File: src/rtl/router_pkg.sv
// Shared constants and helpers for the 1x3 router datapath.
package router_pkg;

    localparam int DATA_WIDTH = 8;
    localparam int ADDR_W     = 2;

    localparam logic [ADDR_W-1:0] ADDR_INVALID = 2'b11;

    // Header layout: low bits are the destination, the rest is payload length.
    localparam int ADDR_LSB = 0;
    localparam int ADDR_MSB = ADDR_W - 1;
    localparam int LEN_LSB  = ADDR_W;
    localparam int LEN_MSB  = DATA_WIDTH - 1;

    // Datapath action chosen for the current cycle from the FSM strobes.
    typedef enum logic [2:0] {
        ACT_NONE,
        ACT_DECODE,
        ACT_LFD,
        ACT_LD,
        ACT_FULL,
        ACT_LAF,
        ACT_CHECK
    } reg_act_e;

    // A destination address is usable unless it is the reserved code.
    function automatic logic addr_valid(input logic [ADDR_W-1:0] addr);
        return addr != ADDR_INVALID;
    endfunction

    // Map the strobes to one action; the FSM guarantees one-hot, the order
    // here only fixes behaviour if that guarantee is ever broken.
    function automatic reg_act_e decode_strobes(
        input logic detect_add,
        input logic lfd_state,
        input logic ld_state,
        input logic full_state,
        input logic laf_state,
        input logic rst_int_reg
    );
        if (detect_add)       return ACT_DECODE;
        else if (lfd_state)   return ACT_LFD;
        else if (ld_state)    return ACT_LD;
        else if (full_state)  return ACT_FULL;
        else if (laf_state)   return ACT_LAF;
        else if (rst_int_reg) return ACT_CHECK;
        else                  return ACT_NONE;
    endfunction

endpackage

File: src/rtl/router_parity_acc.sv
// Packet parity accumulator: running XOR of header/payload bytes, the received
// parity byte, and the compare result that becomes err.
module router_parity_acc
    import router_pkg::*;
#(
    parameter int W = DATA_WIDTH
) (
    input  logic         clock,
    input  logic         resetn,
    input  logic         clear,
    input  logic         acc_en,
    input  logic [W-1:0] acc_data,
    input  logic         pkt_load,
    input  logic [W-1:0] pkt_data,
    input  logic         check,
    output logic         err
);

    logic [W-1:0] int_par_reg;
    logic [W-1:0] int_par_next;
    logic [W-1:0] pkt_par_reg;
    logic         err_reg;

    // Per-bit XOR fold of the incoming byte when accumulation is enabled.
    genvar gi;
    generate
        for (gi = 0; gi < W; gi++) begin : g_acc_bit
            assign int_par_next[gi] = acc_en ? (int_par_reg[gi] ^ acc_data[gi])
                                             : int_par_reg[gi];
        end
    endgenerate

    // Parity state: clear wins, otherwise accumulate / load / compare.
    always_ff @(posedge clock or negedge resetn) begin
        if (!resetn) begin
            int_par_reg <= '0;
            pkt_par_reg <= '0;
            err_reg     <= 1'b0;
        end else if (clear) begin
            int_par_reg <= '0;
            pkt_par_reg <= '0;
            err_reg     <= 1'b0;
        end else begin
            int_par_reg <= int_par_next;
            if (pkt_load)
                pkt_par_reg <= pkt_data;
            if (check)
                err_reg <= (int_par_reg != pkt_par_reg);
        end
    end

    assign err = err_reg;

endmodule

File: src/rtl/router_reg.sv
// Router datapath register stage: header capture, FIFO write byte, full-hold
// buffer, and end-of-packet / parity status back to the FSM.
module router_reg
    import router_pkg::*;
#(
    parameter int DATA_WIDTH = router_pkg::DATA_WIDTH
) (
    input  logic                  clock,
    input  logic                  resetn,
    input  logic                  pkt_vld,
    input  logic [DATA_WIDTH-1:0] data_in,
    input  logic                  fifo_full,
    input  logic                  detect_add,
    input  logic                  lfd_state,
    input  logic                  ld_state,
    input  logic                  laf_state,
    input  logic                  full_state,
    input  logic                  rst_int_reg,
    output logic [DATA_WIDTH-1:0] dout,
    output logic                  parity_done,
    output logic                  low_pkt_valid,
    output logic                  err
);

    reg_act_e act;

    logic [DATA_WIDTH-1:0] hdr_reg,  hdr_next;
    logic [DATA_WIDTH-1:0] hold_reg, hold_next;
    logic                  hold_par_reg, hold_par_next;
    logic [DATA_WIDTH-1:0] dout_reg, dout_next;
    logic                  parity_done_reg, parity_done_next;
    logic                  low_pkt_valid_reg, low_pkt_valid_next;

    logic                  par_clear;
    logic                  par_acc_en;
    logic [DATA_WIDTH-1:0] par_acc_data;
    logic                  par_pkt_load;
    logic [DATA_WIDTH-1:0] par_pkt_data;
    logic                  par_check;

    assign act = decode_strobes(detect_add, lfd_state, ld_state,
                                full_state, laf_state, rst_int_reg);

    // Next-state for the datapath registers and parity accumulator controls.
    always_comb begin
        hdr_next           = hdr_reg;
        hold_next          = hold_reg;
        hold_par_next      = hold_par_reg;
        dout_next          = dout_reg;
        parity_done_next   = parity_done_reg;
        low_pkt_valid_next = low_pkt_valid_reg;
        par_clear          = 1'b0;
        par_acc_en         = 1'b0;
        par_acc_data       = '0;
        par_pkt_load       = 1'b0;
        par_pkt_data       = '0;
        par_check          = 1'b0;

        case (act)
            ACT_DECODE: begin
                // Only per-packet clear point; dout keeps the last byte.
                par_clear        = 1'b1;
                parity_done_next = 1'b0;
                if (pkt_vld && addr_valid(data_in[ADDR_MSB:ADDR_LSB]))
                    hdr_next = data_in;
            end
            ACT_LFD: begin
                dout_next    = hdr_reg;
                par_acc_en   = 1'b1;
                par_acc_data = hdr_reg;
            end
            ACT_LD: begin
                if (!fifo_full) begin
                    dout_next = data_in;
                    if (pkt_vld) begin
                        par_acc_en   = 1'b1;
                        par_acc_data = data_in;
                    end else begin
                        par_pkt_load     = 1'b1;
                        par_pkt_data     = data_in;
                        parity_done_next = 1'b1;
                    end
                end else begin
                    // Park the byte; it is replayed (and counted) in LAF.
                    hold_next     = data_in;
                    hold_par_next = ~pkt_vld;
                end
                if (!pkt_vld)
                    low_pkt_valid_next = 1'b1;
            end
            ACT_LAF: begin
                dout_next = hold_reg;
                if (hold_par_reg) begin
                    par_pkt_load     = 1'b1;
                    par_pkt_data     = hold_reg;
                    parity_done_next = 1'b1;
                end else begin
                    par_acc_en   = 1'b1;
                    par_acc_data = hold_reg;
                end
            end
            ACT_CHECK: begin
                par_check          = 1'b1;
                low_pkt_valid_next = 1'b0;
            end
            default: begin
                // FIFO_FULL and idle states leave everything untouched.
            end
        endcase
    end

    // Datapath register bank.
    always_ff @(posedge clock or negedge resetn) begin
        if (!resetn) begin
            hdr_reg           <= '0;
            hold_reg          <= '0;
            hold_par_reg      <= 1'b0;
            dout_reg          <= '0;
            parity_done_reg   <= 1'b0;
            low_pkt_valid_reg <= 1'b0;
        end else begin
            hdr_reg           <= hdr_next;
            hold_reg          <= hold_next;
            hold_par_reg      <= hold_par_next;
            dout_reg          <= dout_next;
            parity_done_reg   <= parity_done_next;
            low_pkt_valid_reg <= low_pkt_valid_next;
        end
    end

    router_parity_acc #(
        .W (DATA_WIDTH)
    ) u_parity (
        .clock    (clock),
        .resetn   (resetn),
        .clear    (par_clear),
        .acc_en   (par_acc_en),
        .acc_data (par_acc_data),
        .pkt_load (par_pkt_load),
        .pkt_data (par_pkt_data),
        .check    (par_check),
        .err      (err)
    );

    assign dout          = dout_reg;
    assign parity_done   = parity_done_reg;
    assign low_pkt_valid = low_pkt_valid_reg;

endmodule

File: config.mk
export PLATFORM = asap7
export DESIGN_NAME = router_reg
export DESIGN_NICKNAME = d
export VERILOG_FILES = /design/src/rtl/router_pkg.sv /design/src/rtl/router_parity_acc.sv /design/src/rtl/router_reg.sv
export SDC_FILE = /design/constraint.sdc
export NUM_CORES = 1
export LEC_CHECK = 0
export ABC_AREA = 1
export BUFFER_PORTS_ARGS = -buffer_cell BUFx2_ASAP7_75t_R
export CAP_MARGIN = 30
export CORE_MARGIN = 2.5
export CORE_UTILIZATION = 50
export CORNER = TC
export CTS_CLUSTER_DIAMETER = 8
export DETAILED_ROUTE_END_ITERATION = 8
export PLACE_DENSITY = 0.73
export SKIP_CTS_REPAIR_TIMING = 1
export SKIP_LAST_GASP = 1
export SLEW_MARGIN = 0
export SYNTH_ARGS = -nofsm -noshare
export SYNTH_HDL_FRONTEND = slang
export SYNTH_SLANG_ARGS = --single-unit
File: constraint.sdc
# times in ps, capacitances in fF
create_clock -name clock -period 250 [get_ports clock]
set_clock_uncertainty 10 [all_clocks]
set_input_delay 37.5 -clock clock [delete_from_list [all_inputs] [get_ports clock]]
set_output_delay 37.5 -clock clock [all_outputs]
set_load 3 [all_outputs]
# Word-level counts from Yosys, hierarchy flattened
# Cells that the tools add are included.
[op_classes]
eq_ne = 10
bitwise_logic = 9
n_reduce_logical = 12
mux = 44
[op_table]
columns = ["op", "n"]
rows = [
  ["2-to-1 mux 8 bit", 10],
  ["one-hot mux 8 bit (3 select lines)", 2],
  ["2-to-1 mux 1 bit", 21],
  ["2-to-1 mux 3 bit", 6],
  ["one-hot mux 8 bit (2 select lines)", 1],
  ["!= test 2 bit (second input constant)", 4],
  ["!= test 8 bit", 1],
  ["AND reduction 2 bit", 4],
  ["nonzero test 2 bit", 4],
  ["XOR 1 bit", 8],
  ["== test 3 x 2 -> 1 bit (second input constant)", 2],
  ["== test 3 bit (second input constant)", 2],
  ["one-hot mux 1 bit (3 select lines)", 2],
  ["nonzero test 3 bit", 2],
  ["one-hot mux 1 bit (2 select lines)", 2],
  ["AND reduction 4 bit", 1],
  ["== test 3 x 1 -> 1 bit (second input constant)", 1],
  ["logical AND 1 bit", 1],
  ["inverter 1 bit", 1],
]
[totals]
wordCells = 84
regBits = 44
in_bits = 18
out_inout_bits = 11

# Logic depth before layout (Yosys ltp)
# Gate-level depths: netlist of run 1.
[depth]
word_depth = 11
mapped_depth = 9

# By module
# From an unflattened synthesis of run 1, not the netlist that was laid out.
[hier_totals]
cells_unflattened = 333
hier_area_um2 = 45.810
[by_module_without_submodules]
columns = ["mod", "cells_per_inst", "instances", "area_each_um2"]
rows = [
  ["router_reg", 246, 1, 32.280],
  ["router_parity_acc", 87, 1, 13.530],
]

# Worst setup path before layout of run 1
# OpenSTA, ideal clock, no wires.
[synth_timing]
path_type = "reg2reg"
startpoint = "register hold_par_reg"
endpoint = "register u_parity.int_par_reg[5]"
required_time_ps = 218.7
setup_slack_ps = -21.3
arrival_ps = 240.0
path_stages_with_launch = 9
setup_ps = 21.3
n_path_buf = 1
path_cell_list = "DFFASRHQNx1 INVx2 BUFx2 NOR2x1 NAND3x1 OAI21x1 NOR2x1 OAI21x1 NOR2x1"
[synth_via]
elab_chain_cells = 5
[synth_rtl]
columns = ["element", "line", "source"]
rows = [
  ["start: declaration", "router_reg.sv:29", "logic hold_par_reg, hold_par_next;"],
  ["start signal: assignment", "router_reg.sv:124", "hold_par_reg <= hold_par_next;"],
  ["2-to-1 mux 8 bit", "router_reg.sv:93", "if (hold_par_reg) begin"],
  ["one-hot mux 8 bit (3 select lines)", "router_reg.sv:59", "case (act)"],
  ["XOR 1 bit", "router_parity_acc.sv:28", "assign int_par_next[gi] = acc_en ? (int_par_reg[gi] ^ acc_data[gi])"],
  ["2-to-1 mux 1 bit", "router_parity_acc.sv:28", ""],
  ["2-to-1 mux 8 bit", "router_parity_acc.sv:39", "end else if (clear) begin"],
  ["end signal: assignment", "router_parity_acc.sv:44", "int_par_reg <= int_par_next;"],
  ["end: declaration", "router_parity_acc.sv:19", "logic [W-1:0] int_par_reg;"],
]
# Several ways; a longest one is shown, not always the timed one. The select of a mux whose other input is x is not followed.
# A chain may end at the register's enable or synchronous reset.

# Worst setup path after layout of run 1
[layout_timing]
startpoint = "register hold_par_reg"
endpoint = "register u_parity.int_par_reg[0]"
# Same word-level chain as after synthesis.

==> results_dict.tcl, run 1 <==
set metrics [dict create \
    cts_buffer_depth 2 \
    p_sw_frac 0.406 \
    cts_root_buf "BUFx2" \
    r2r_cells 7 \
    via_per_inst 6.11 \
    p_switching_uw 213 \
    start_kind "register" \
    clock_sinks 44 \
    area_growth_pct 20.2 \
    min_period_ps 240 \
    wl_m4_um 95 \
    fp-row-count 33 \
    cts_tree "done" \
    fin_hold_ws_ps 5.78 \
    wire_per_inst_um 1.75 \
    io_buffers 28 \
    placed_cells 466 \
    worstPathMaxFanout 14 \
    synth_ff_type "DFFASRHQNx1" \
    worstMarginPinSlew_ps 73.8 \
    drt_wl_total_um 857 \
    drtIter0Drc 22 \
    async_flop_share 1.00 \
    layout_common_cells "NOR2x1 (57), BUFx2 (46), DFFASRHQNx1 (44), TIEHIx1 (44), INVx1 (42)" \
    max_slew_margin 0.769 \
    route.vias.total 2986 \
    cp.arrival_ps 268 \
    regArea_um2 16.7 \
    ys_ff_latch 44 \
    placed_cell_area_um2 51.0 \
    grt_max_degree 28 \
    seq_area_frac_synth 0.380 \
    hold_class "primary input to register" \
    status "finished clean" \
    fin_nets 440 \
    initial_utilization 0.531 \
    layout_commonest_cell "NOR2x1" \
    avgSynthCellArea_um2 0.139 \
    fin_util 0.638 \
    rsz0062_at_grt "no" \
    slew_viol_final 0 \
    p_leak_nw 35.4 \
    power_frac_clock 0.187 \
    wl_m2_um 336 \
    multi_input_area_um2 23.6 \
    sequentialPowerShare 0.414 \
    vdd_drop_max_v 0.00281 \
    ant_nets 0 \
    fmax_ghz 4.17 \
    yosysUniqueCellTypes 32 \
    worstPathRequired_ps 278 \
    grt-ovfl-total 0 \
    firstDrtPassIters 3 \
    synth_cells 316 \
    cap_violations 0 \
    yosysWarnings 1 \
    hold_viol_final 0 \
    coreArea_um2 82.8 \
    whs_path_depth 3 \
    grt_pass1_wl_mm 1.41 \
    p_int_uw 312 \
    htree_levels 2 \
    design_area_um2 52.8 \
    final.setup.tns_ps 0 \
    stdcell_count 489 \
    post-route-period-util 0.960 \
    fillCellCount 438 \
    layout-drive-gt1-share 0.265 \
    num_io_pins 29 \
    dr_wl_m3_um 399 \
    synth_area_um2 43.9 \
    crit_type "register to register" \
    dp_hpwl_um 710 \
    setup_viol 0 \
    die-width_um 14.4 \
    powerDensity_mw_per_mm2 9950 \
    grtUsageTotal 0.0512 \
    synthTopCellsByArea "DFFASRHQNx1 (38%), NOR2x1 (11%), OAI21x1 (9.0%)" \
    combPwrFrac 0.398 \
    crit_path_end_kind "register" \
    synth_top_cell_by_area "DFFASRHQNx1" \
    gp_congestion 0.557 \
    synth_top_area_frac 0.380 \
    clock_latency_ps 56 \
    grt_pass1_vias 2808 \
    numCtsBuffers 5 \
    dieArea_um2 207 \
    drcViolationCount 0 \
    clk_pin_slew_worst_paths_ps 41 \
    die_y_um 14.4 \
    diodes 0 \
]
Yosys cell counts, types with 3 or more instances:
cell / number
AOI21x1: 4
NAND3x1: 17
OR3x1: 9
OAI21x1: 34
AOI211x1: 7
AOI22x1: 7
NAND2x1: 15
AO21x1: 18
BUFx2: 4
XNOR2x2: 8
NAND2x2: 4
BUFx6f: 3
DFFASRHQNx1: 44
AND2x2: 11
INVx1: 42
NOR2x2: 4
NOR2x1: 57
AND3x1: 9
cell families (layout without fill, tap and decap cells):
kind of cell | count (synthesis) | after routing | synth area share
buf+inv | 58 | 122 | 0.0827
other cells | 1 | 44 | 0.000996
compound gates | 75 | 75 | 0.204
xor+xnor | 8 | 8 | 0.0292
flops | 44 | 44 | 0.380
simple gates | 130 | 130 | 0.303
layout make-up:
cell class / instances / share of cell area
tie cells: 44 / 0.0365
well taps: 66 / 0.0365
repair buffers: 68 / 0.113
inverters: 46 / 0.0403
flip-flops and latches: 44 / 0.316
multi-input cells: 213 / 0.446
clock inverters: 1 / 0.00193
clock buffers: 7 / 0.00967
power groups by stage:
stage	logic, mW	clock network (mW)	registers [mW]
floorplan	0.156	0	0.220
global placement	0.199	0	0.223
global route	0.221	0.107	0.220
finish	0.209	0.0985	0.218
CTS	0.202	0.101	0.217
detailed placement	0.201	0	0.223
path summary, 6_finish.rpt:
kind                                          start                                  end  slack (ps)
max in group asynchronous                    resetn  u_parity.int_par_reg[3]$_DFFE_PN0P_         181
max reg2reg                hold_par_reg$_DFFE_PN0P_  u_parity.int_par_reg[0]$_DFFE_PN0P_          10
min reg2reg                     dout[5]$_DFFE_PN0P_                  dout[5]$_DFFE_PN0P_          53
min                                      data_in[4]              hold_reg[4]$_DFFE_PN0P_           6
max                        hold_par_reg$_DFFE_PN0P_  u_parity.int_par_reg[0]$_DFFE_PN0P_          10
min in group asynchronous                    resetn  u_parity.pkt_par_reg[5]$_DFFE_PN0P_          10
critical path, cell delays in order (launching register included):
cell and delay (ps):
DFFASRHQNx1 80, INVx4 29, NOR2x1 19, NAND3x1 23, OAI21x1 15, NOR2x1 17
OAI21x1 13, NOR2x1 12
stage by stage:
step           total power, mW  setup slack, ps
3_5_place_dp             0.425            -15.8
3_3_place_gp             0.422            -12.9
5_1_grt                  0.548             3.46
6_report                 0.526             10.1
4_1_cts                  0.521            -6.56
2_1_floorplan            0.376            0.394
routing by layer:
layer  GRT usage  up-vias  part of all wire
M1             -     1192                 -
M2         0.120     1623              0.39
M3        0.0975      151              0.47
M4        0.0204       20              0.11
M5        0.0111        0             0.029
M6             0        0                 0
M7             0        -                 0
No activity file was read; power rests on OpenSTA's default activity.
==> run 2: changes to the inputs <==
--- a/config.mk
+++ b/config.mk
@@ -6,7 +6,7 @@
 export NUM_CORES = 1
 export LEC_CHECK = 0
 export ABC_AREA = 1
-export BUFFER_PORTS_ARGS = -buffer_cell BUFx2_ASAP7_75t_R
+export BUFFER_PORTS_ARGS = -buffer_cell BUFx4_ASAP7_75t_R
 export CAP_MARGIN = 30
 export CORE_MARGIN = 2.5
 export CORE_UTILIZATION = 50
==> run 2 against run 1 <==
Net effect:
- sequential share of layout area fell by 0.44 points
- fmax decreased by 0.33%
- non-clock buffer count fell by 2
- die area did not move
- global-route usage down 0.085 points
- hold slack improved by 3.4 ps
- routed wire length down 1.5%
- sequential power is essentially flat
- count of clock-buffer cells in the layout is the same
- highest routed layer unchanged
- final cell count is 0.41% lower
- core utilization rose by 0.90 points
- total power is 3.1% higher
==> results_dict.tcl, run 2 (synthesis results as in run 1) <==
set metrics [dict create \
    status "finished clean" \
    max_slew_margin 0.681 \
    fin_nets 438 \
    wl_m4_um 78 \
    num_io_pins 29 \
    hold_viol_final 0 \
    dieArea_um2 207 \
    dp_hpwl_um 689 \
    m2_usage 0.117 \
    numCtsBuffers 5 \
    io_buffers 28 \
    crit_type "register to register" \
    p_leak_nw 37.0 \
    drt_wl_total_um 844 \
    slew_viol_final 0 \
    worstPathRequired_ps 278 \
    min_period_ps 241 \
    setup_viol 0 \
    cpPeakStageDelay_ps 79 \
    cp.arrival_ps 268 \
    layout_commonest_cell "NOR2x1" \
    wl_m2_um 343 \
    coreArea_um2 82.8 \
    gp_congestion 0.574 \
    layout_common_cells "NOR2x1 (57), DFFASRHQNx1 (44), TIEHIx1 (44), INVx1 (42), OAI21x1 (34)" \
    critPathMostFrequentCell "NOR2x1" \
    cap_violations 0 \
    worstPathMaxFanout 15 \
    grt_pass1_wl_mm 1.39 \
    grtUsageTotal 0.0503 \
    via_per_inst 6.14 \
    cpLargestDelayFamily "flip-flops" \
    hold_class "primary input to register" \
    fp-row-count 33 \
    fillCellCount 454 \
    die-width_um 14.4 \
    crit_buf_inv 1 \
    vdd_drop_max_v 0.00271 \
    grt-ovfl-total 0 \
    stdcell_count 487 \
    route.vias.total 2989 \
    initial_utilization 0.531 \
    clock_sinks 44 \
    grt_max_degree 45 \
    dr_wl_m3_um 383 \
    crit_path_end_kind "register" \
    ant_nets 0 \
    clock_latency_ps 57 \
    rsz0062_at_grt "no" \
    area_growth_pct 21.9 \
    firstDrtPassIters 4 \
    drtIter0Drc 83 \
    drcViolationCount 0 \
    cp_slowest_cell "DFFASRHQNx1" \
    cts_tree "done" \
    die_y_um 14.4 \
    cts_buffer_depth 2 \
    cts_root_buf "BUFx2" \
    post-route-period-util 0.963 \
    diodes 0 \
    placed_cells 468 \
    path_depth 7 \
    whs_path_depth 3 \
    grt_pass1_vias 2784 \
    worstMarginPinSlew_ps 102 \
    powerDensity_mw_per_mm2 10100 \
    grt_util_m3 0.0949 \
    clk_pin_slew_worst_paths_ps 42 \
    start_kind "register" \
    final.setup.tns_ps 0 \
    critical_path.cell_chain "INVx4 > NOR2x1 > NAND3x1 > OAI21x1 > NOR2x1 > OAI21x1 > NOR2x1" \
    htree_levels 2 \
    grt_busiest_layer "M2" \
    layout-drive-gt1-share 0.261 \
    fmax_ghz 4.15 \
    grtUsagem4 0.0181 \
    r2r_cells 7 \
    wire_per_inst_um 1.73 \
]
## run 2: cell types whose count changed in the layout (fill, tap and decap cells not counted)
cell / change
BUFx10: +1
BUFx2: -29
BUFx4: +28
BUFx3: -2
INVx5: -1
INVx3: +1
## run 2: worst paths after layout
| path | from | endpoint | slack, ps |
|---|---|---|---|
| max | hold_par_reg$_DFFE_PN0P_ | u_parity.int_par_reg[0]$_DFFE_PN0P_ | 9 |
| min | data_in[4] | hold_reg[4]$_DFFE_PN0P_ | 9 |
| max reg2reg | hold_par_reg$_DFFE_PN0P_ | u_parity.int_par_reg[0]$_DFFE_PN0P_ | 9 |
| min reg2reg | dout[4]$_DFFE_PN0P_ | dout[4]$_DFFE_PN0P_ | 53 |
| max in group asynchronous | resetn | u_parity.int_par_reg[5]$_DFFE_PN0P_ | 148 |
| min in group asynchronous | resetn | hold_reg[6]$_DFFE_PN0P_ | 14 |
## run 2: worst reg2reg max path, stage delays in order (launching register included)
cell and delay [ps]:
DFFASRHQNx1 79, INVx4 32, NOR2x1 23, NAND3x1 23, OAI21x1 15, NOR2x1 15
OAI21x1 13, NOR2x1 12
## run 2: report_power, final
part,switching [mW],total (mW),internal [mW],leakage [nW]
Combinational,0.119,0.213,0.0945,29.1
Sequential,0.0252,0.218,0.192,7.04
Clock,0.0679,0.111,0.0427,0.793
Total,0.212,0.542,0.330,37.0
## run 2: per-layer routing
metal	part of all wire	vias to the layer above
M2	0.41	1631
M3	0.45	141
M5	0.045	0
M1	-	1188
M4	0.092	29
M7	0	-
M6	0	0
## run 2: metrics by stage
stage | hold slack [ps] | area, µm² | setup slack, ps | utilization | power [mW]
6_report | 9.19 | 53.5 | 9.30 | 0.647 | 0.542
5_1_grt | 6.94 | 53.5 | 0.0188 | 0.647 | 0.565
4_1_cts | -15.7 | 52.7 | -1.59 | 0.637 | 0.543
3_5_place_dp | 52.4 | 52.0 | -15.8 | 0.628 | 0.435
3_3_place_gp | 52.6 | 52.0 | -13.1 | 0.628 | 0.432
2_1_floorplan | 6.34 | 45.9 | 0.394 | - | 0.376
## run 2: area by class of cell
type                    instances  area [µm²]  share of cell area
multi-input cells             213        23.6               0.440
flip-flops and latches         44        16.7               0.312
repair buffers                 66        6.60               0.123
inverters                      46        2.13              0.0398
well taps                      66        1.92              0.0359
tie cells                      44        1.92              0.0359
clock buffers                   7       0.642              0.0120
clock inverters                 1      0.0729             0.00136
==> run 3: changes to the inputs <==
--- a/config.mk
+++ b/config.mk
@@ -5,7 +5,6 @@
 export SDC_FILE = /design/constraint.sdc
 export NUM_CORES = 1
 export LEC_CHECK = 0
-export ABC_AREA = 1
 export BUFFER_PORTS_ARGS = -buffer_cell BUFx4_ASAP7_75t_R
 export CAP_MARGIN = 30
 export CORE_MARGIN = 2.5
@@ -13,7 +12,7 @@
 export CORNER = TC
 export CTS_CLUSTER_DIAMETER = 8
 export DETAILED_ROUTE_END_ITERATION = 8
-export PLACE_DENSITY = 0.73
+export PLACE_DENSITY = 0.74
 export SKIP_CTS_REPAIR_TIMING = 1
 export SKIP_LAST_GASP = 1
 export SLEW_MARGIN = 0
==> run 3 against run 2 <==
Net effect:
- design area is 12% lower
- global-route usage grew 0.27 points
- highest routed layer unchanged
- hold slack better by 2.2 ps
- routed wire length grew 3.0%
- die area fell by 7.6%
- flip-flop and latch count unchanged
- first-iteration DRC count down 3.6%
- core utilization shrank 0.62 points
- setup slack improved by 6.9 ps
- total power down 4.4%
- via count shrank 1.6%
- final cell count fell by 13%
==> results_dict.tcl, run 3 <==
set metrics [dict create \
    num_io_pins 29 \
    grt-ovfl-total 0 \
    grt_pass1_wl_mm 1.33 \
    grt_max_degree 45 \
    clock_latency_ps 56 \
    synthTopCellsByCount "INVx1 (59), DFFASRHQNx1 (44), AO21x1 (25), OA21x2 (19), OR3x1 (18)" \
    via_per_inst 6.91 \
    synth_top_cell_by_area "DFFASRHQNx1" \
    grt_pass1_vias 2613 \
    gp_congestion 0.580 \
    hold_viol_final 0 \
    route.vias.total 2942 \
    synthAdderAreaFrac 0 \
    synth_comb_area_leader "compound AO/OA/AOI/OAI gates" \
    synth_compound_area_frac 0.230 \
    dieArea_um2 191 \
    yosysWarnings 1 \
    wire_per_inst_um 2.04 \
    diodes 0 \
    regArea_um2 16.7 \
    drcViolationCount 0 \
    cp_slowest_cell "DFFASRHQNx1" \
    htree_levels 2 \
    powerDensity_mw_per_mm2 11000 \
    initial_utilization 0.531 \
    drtIter0Drc 80 \
    drt_wl_total_um 869 \
    fmax_ghz 4.28 \
    fp-row-count 31 \
    multi_input_area_um2 18.1 \
    critical_path.cell_chain "NAND2x1 > OR3x1 > AND5x1 > AO21x1" \
    cts_root_buf "BUFx2" \
    status "finished clean" \
    clock_sinks 44 \
    final.setup.tns_ps 0 \
    synth_cells 273 \
    die_y_um 13.8 \
    synth_area_um2 38.9 \
    crit_buf_inv 0 \
    cap_violations 0 \
    max_slew_margin 0.669 \
    synth_top_area_frac 0.429 \
    ys_ff_latch 44 \
    avgSynthCellArea_um2 0.142 \
    yosys.area_share.simple 0.202 \
    yosys.area_share.xor_xnor 0.0330 \
    ant_nets 0 \
    grtUsageTotal 0.0530 \
    cpLargestDelayFamily "simple AND/OR/NAND/NOR gates" \
    grt_busiest_layer "M2" \
    fin_util 0.641 \
    firstDrtPassIters 4 \
    synthMostInstantiatedCell "INVx1" \
    synth_ff_type "DFFASRHQNx1" \
    numCtsBuffers 5 \
    crit_path_end_kind "register" \
    worstPathRequired_ps 280 \
    dp_hpwl_um 654 \
    layout_common_cells "INVx1 (59), DFFASRHQNx1 (44), TIEHIx1 (44), BUFx4 (28), AO21x1 (25)" \
    rsz0062_at_grt "no" \
    die-width_um 13.8 \
    yosysUniqueCellTypes 30 \
    layout_commonest_cell "INVx1" \
    vdd_drop_max_v 0.00270 \
    post-route-period-util 0.935 \
    cts_tree "done" \
    fillCellCount 387 \
    fin_hold_ws_ps 11.4 \
    grt_util_m3 0.108 \
    p_leak_nw 31.0 \
    fin_nets 381 \
    coreArea_um2 73.2 \
    cp.arrival_ps 264 \
    slew_viol_final 0 \
    async_flop_share 1.00 \
    worstMarginPinSlew_ps 106 \
    worstPathMaxFanout 8 \
    io_buffers 28 \
    crit_type "register to register" \
    hold_class "primary input to asynchronous set/reset pin" \
    start_kind "register" \
    area_growth_pct 20.7 \
    layout-drive-gt1-share 0.308 \
    min_period_ps 234 \
    setup_viol 0 \
    seq_area_frac_synth 0.429 \
    m2_usage 0.116 \
    grtUsagem4 0.0184 \
    cpPeakStageDelay_ps 71 \
    synthTopCellsByArea "DFFASRHQNx1 (43%), INVx1 (6.6%), AO21x1 (5.6%)" \
    clk_pin_slew_worst_paths_ps 40 \
    cts_buffer_depth 2 \
]
run 3: path summary, 6_finish.rpt:
check                                               start                                  end  slack (ps)  cells after the start
worst max-delay path             hold_par_reg$_DFFE_PN0P_  u_parity.int_par_reg[5]$_DFFE_PN0P_          16                      4
worst min-delay path                               resetn  u_parity.pkt_par_reg[5]$_DFFE_PN0P_          11                      3
worst max register to register   hold_par_reg$_DFFE_PN0P_  u_parity.int_par_reg[5]$_DFFE_PN0P_          16                      4
worst min register to register  low_pkt_valid$_DFFE_PN0P_            low_pkt_valid$_DFFE_PN0P_          60                      2
max in group asynchronous                          resetn              hold_reg[5]$_DFFE_PN0P_         151                      4
min in group clock                             data_in[6]              hold_reg[6]$_DFFE_PN0P_          12                      3
run 3: layout make-up:
| type | instances | area share |
|---|---|---|
| Tap cell | 62 | 0.0385 |
| Timing Repair Buffer | 54 | 0.108 |
| Clock buffer | 7 | 0.0137 |
| Clock inverter | 1 | 0.00155 |
| Tie cell | 44 | 0.0410 |
| Multi-Input combinational cell | 154 | 0.385 |
| Sequential cell | 44 | 0.356 |
| Inverter | 60 | 0.0562 |
run 3: per-stage QoR:
stage          area, µm²  instances  total power [mW]  setup slack [ps]
2_1_floorplan       40.7        316             0.362              17.3
3_3_place_gp        45.4        407             0.407             -9.25
3_5_place_dp        45.4        407             0.410             -14.6
4_1_cts             46.1        415             0.516              18.6
5_1_grt             46.9        426             0.536              11.2
6_report            46.9        426             0.518              16.2
run 3: layer usage:
metal	wire (µm)	part of all wire
M3	422	0.49
M7	0	0
M6	0	0
M2	284	0.33
M4	130	0.15
M5	31	0.036
run 3: cell families after synthesis:
| kind of cell | after synthesis |
|---|---|
| AOI/OAI and AO/OA | 74 |
| xor gates and xnor gates | 8 |
| buffers and inverters | 74 |
| DFF | 44 |
| other | 1 |
| and+or+nand+nor | 72 |
run 3: power by group:
part | switching [mW] | internal, mW
combinational | 0.0841 | 0.0928
clock | 0.0683 | 0.0427
sequential | 0.0261 | 0.204
run 3: worst register-to-register path: stages, from the launching register on:
cell and delay [ps]:
DFFASRHQNx1 71, NAND2x1 43, OR3x1 35, AND5x1 42, AO21x1 18
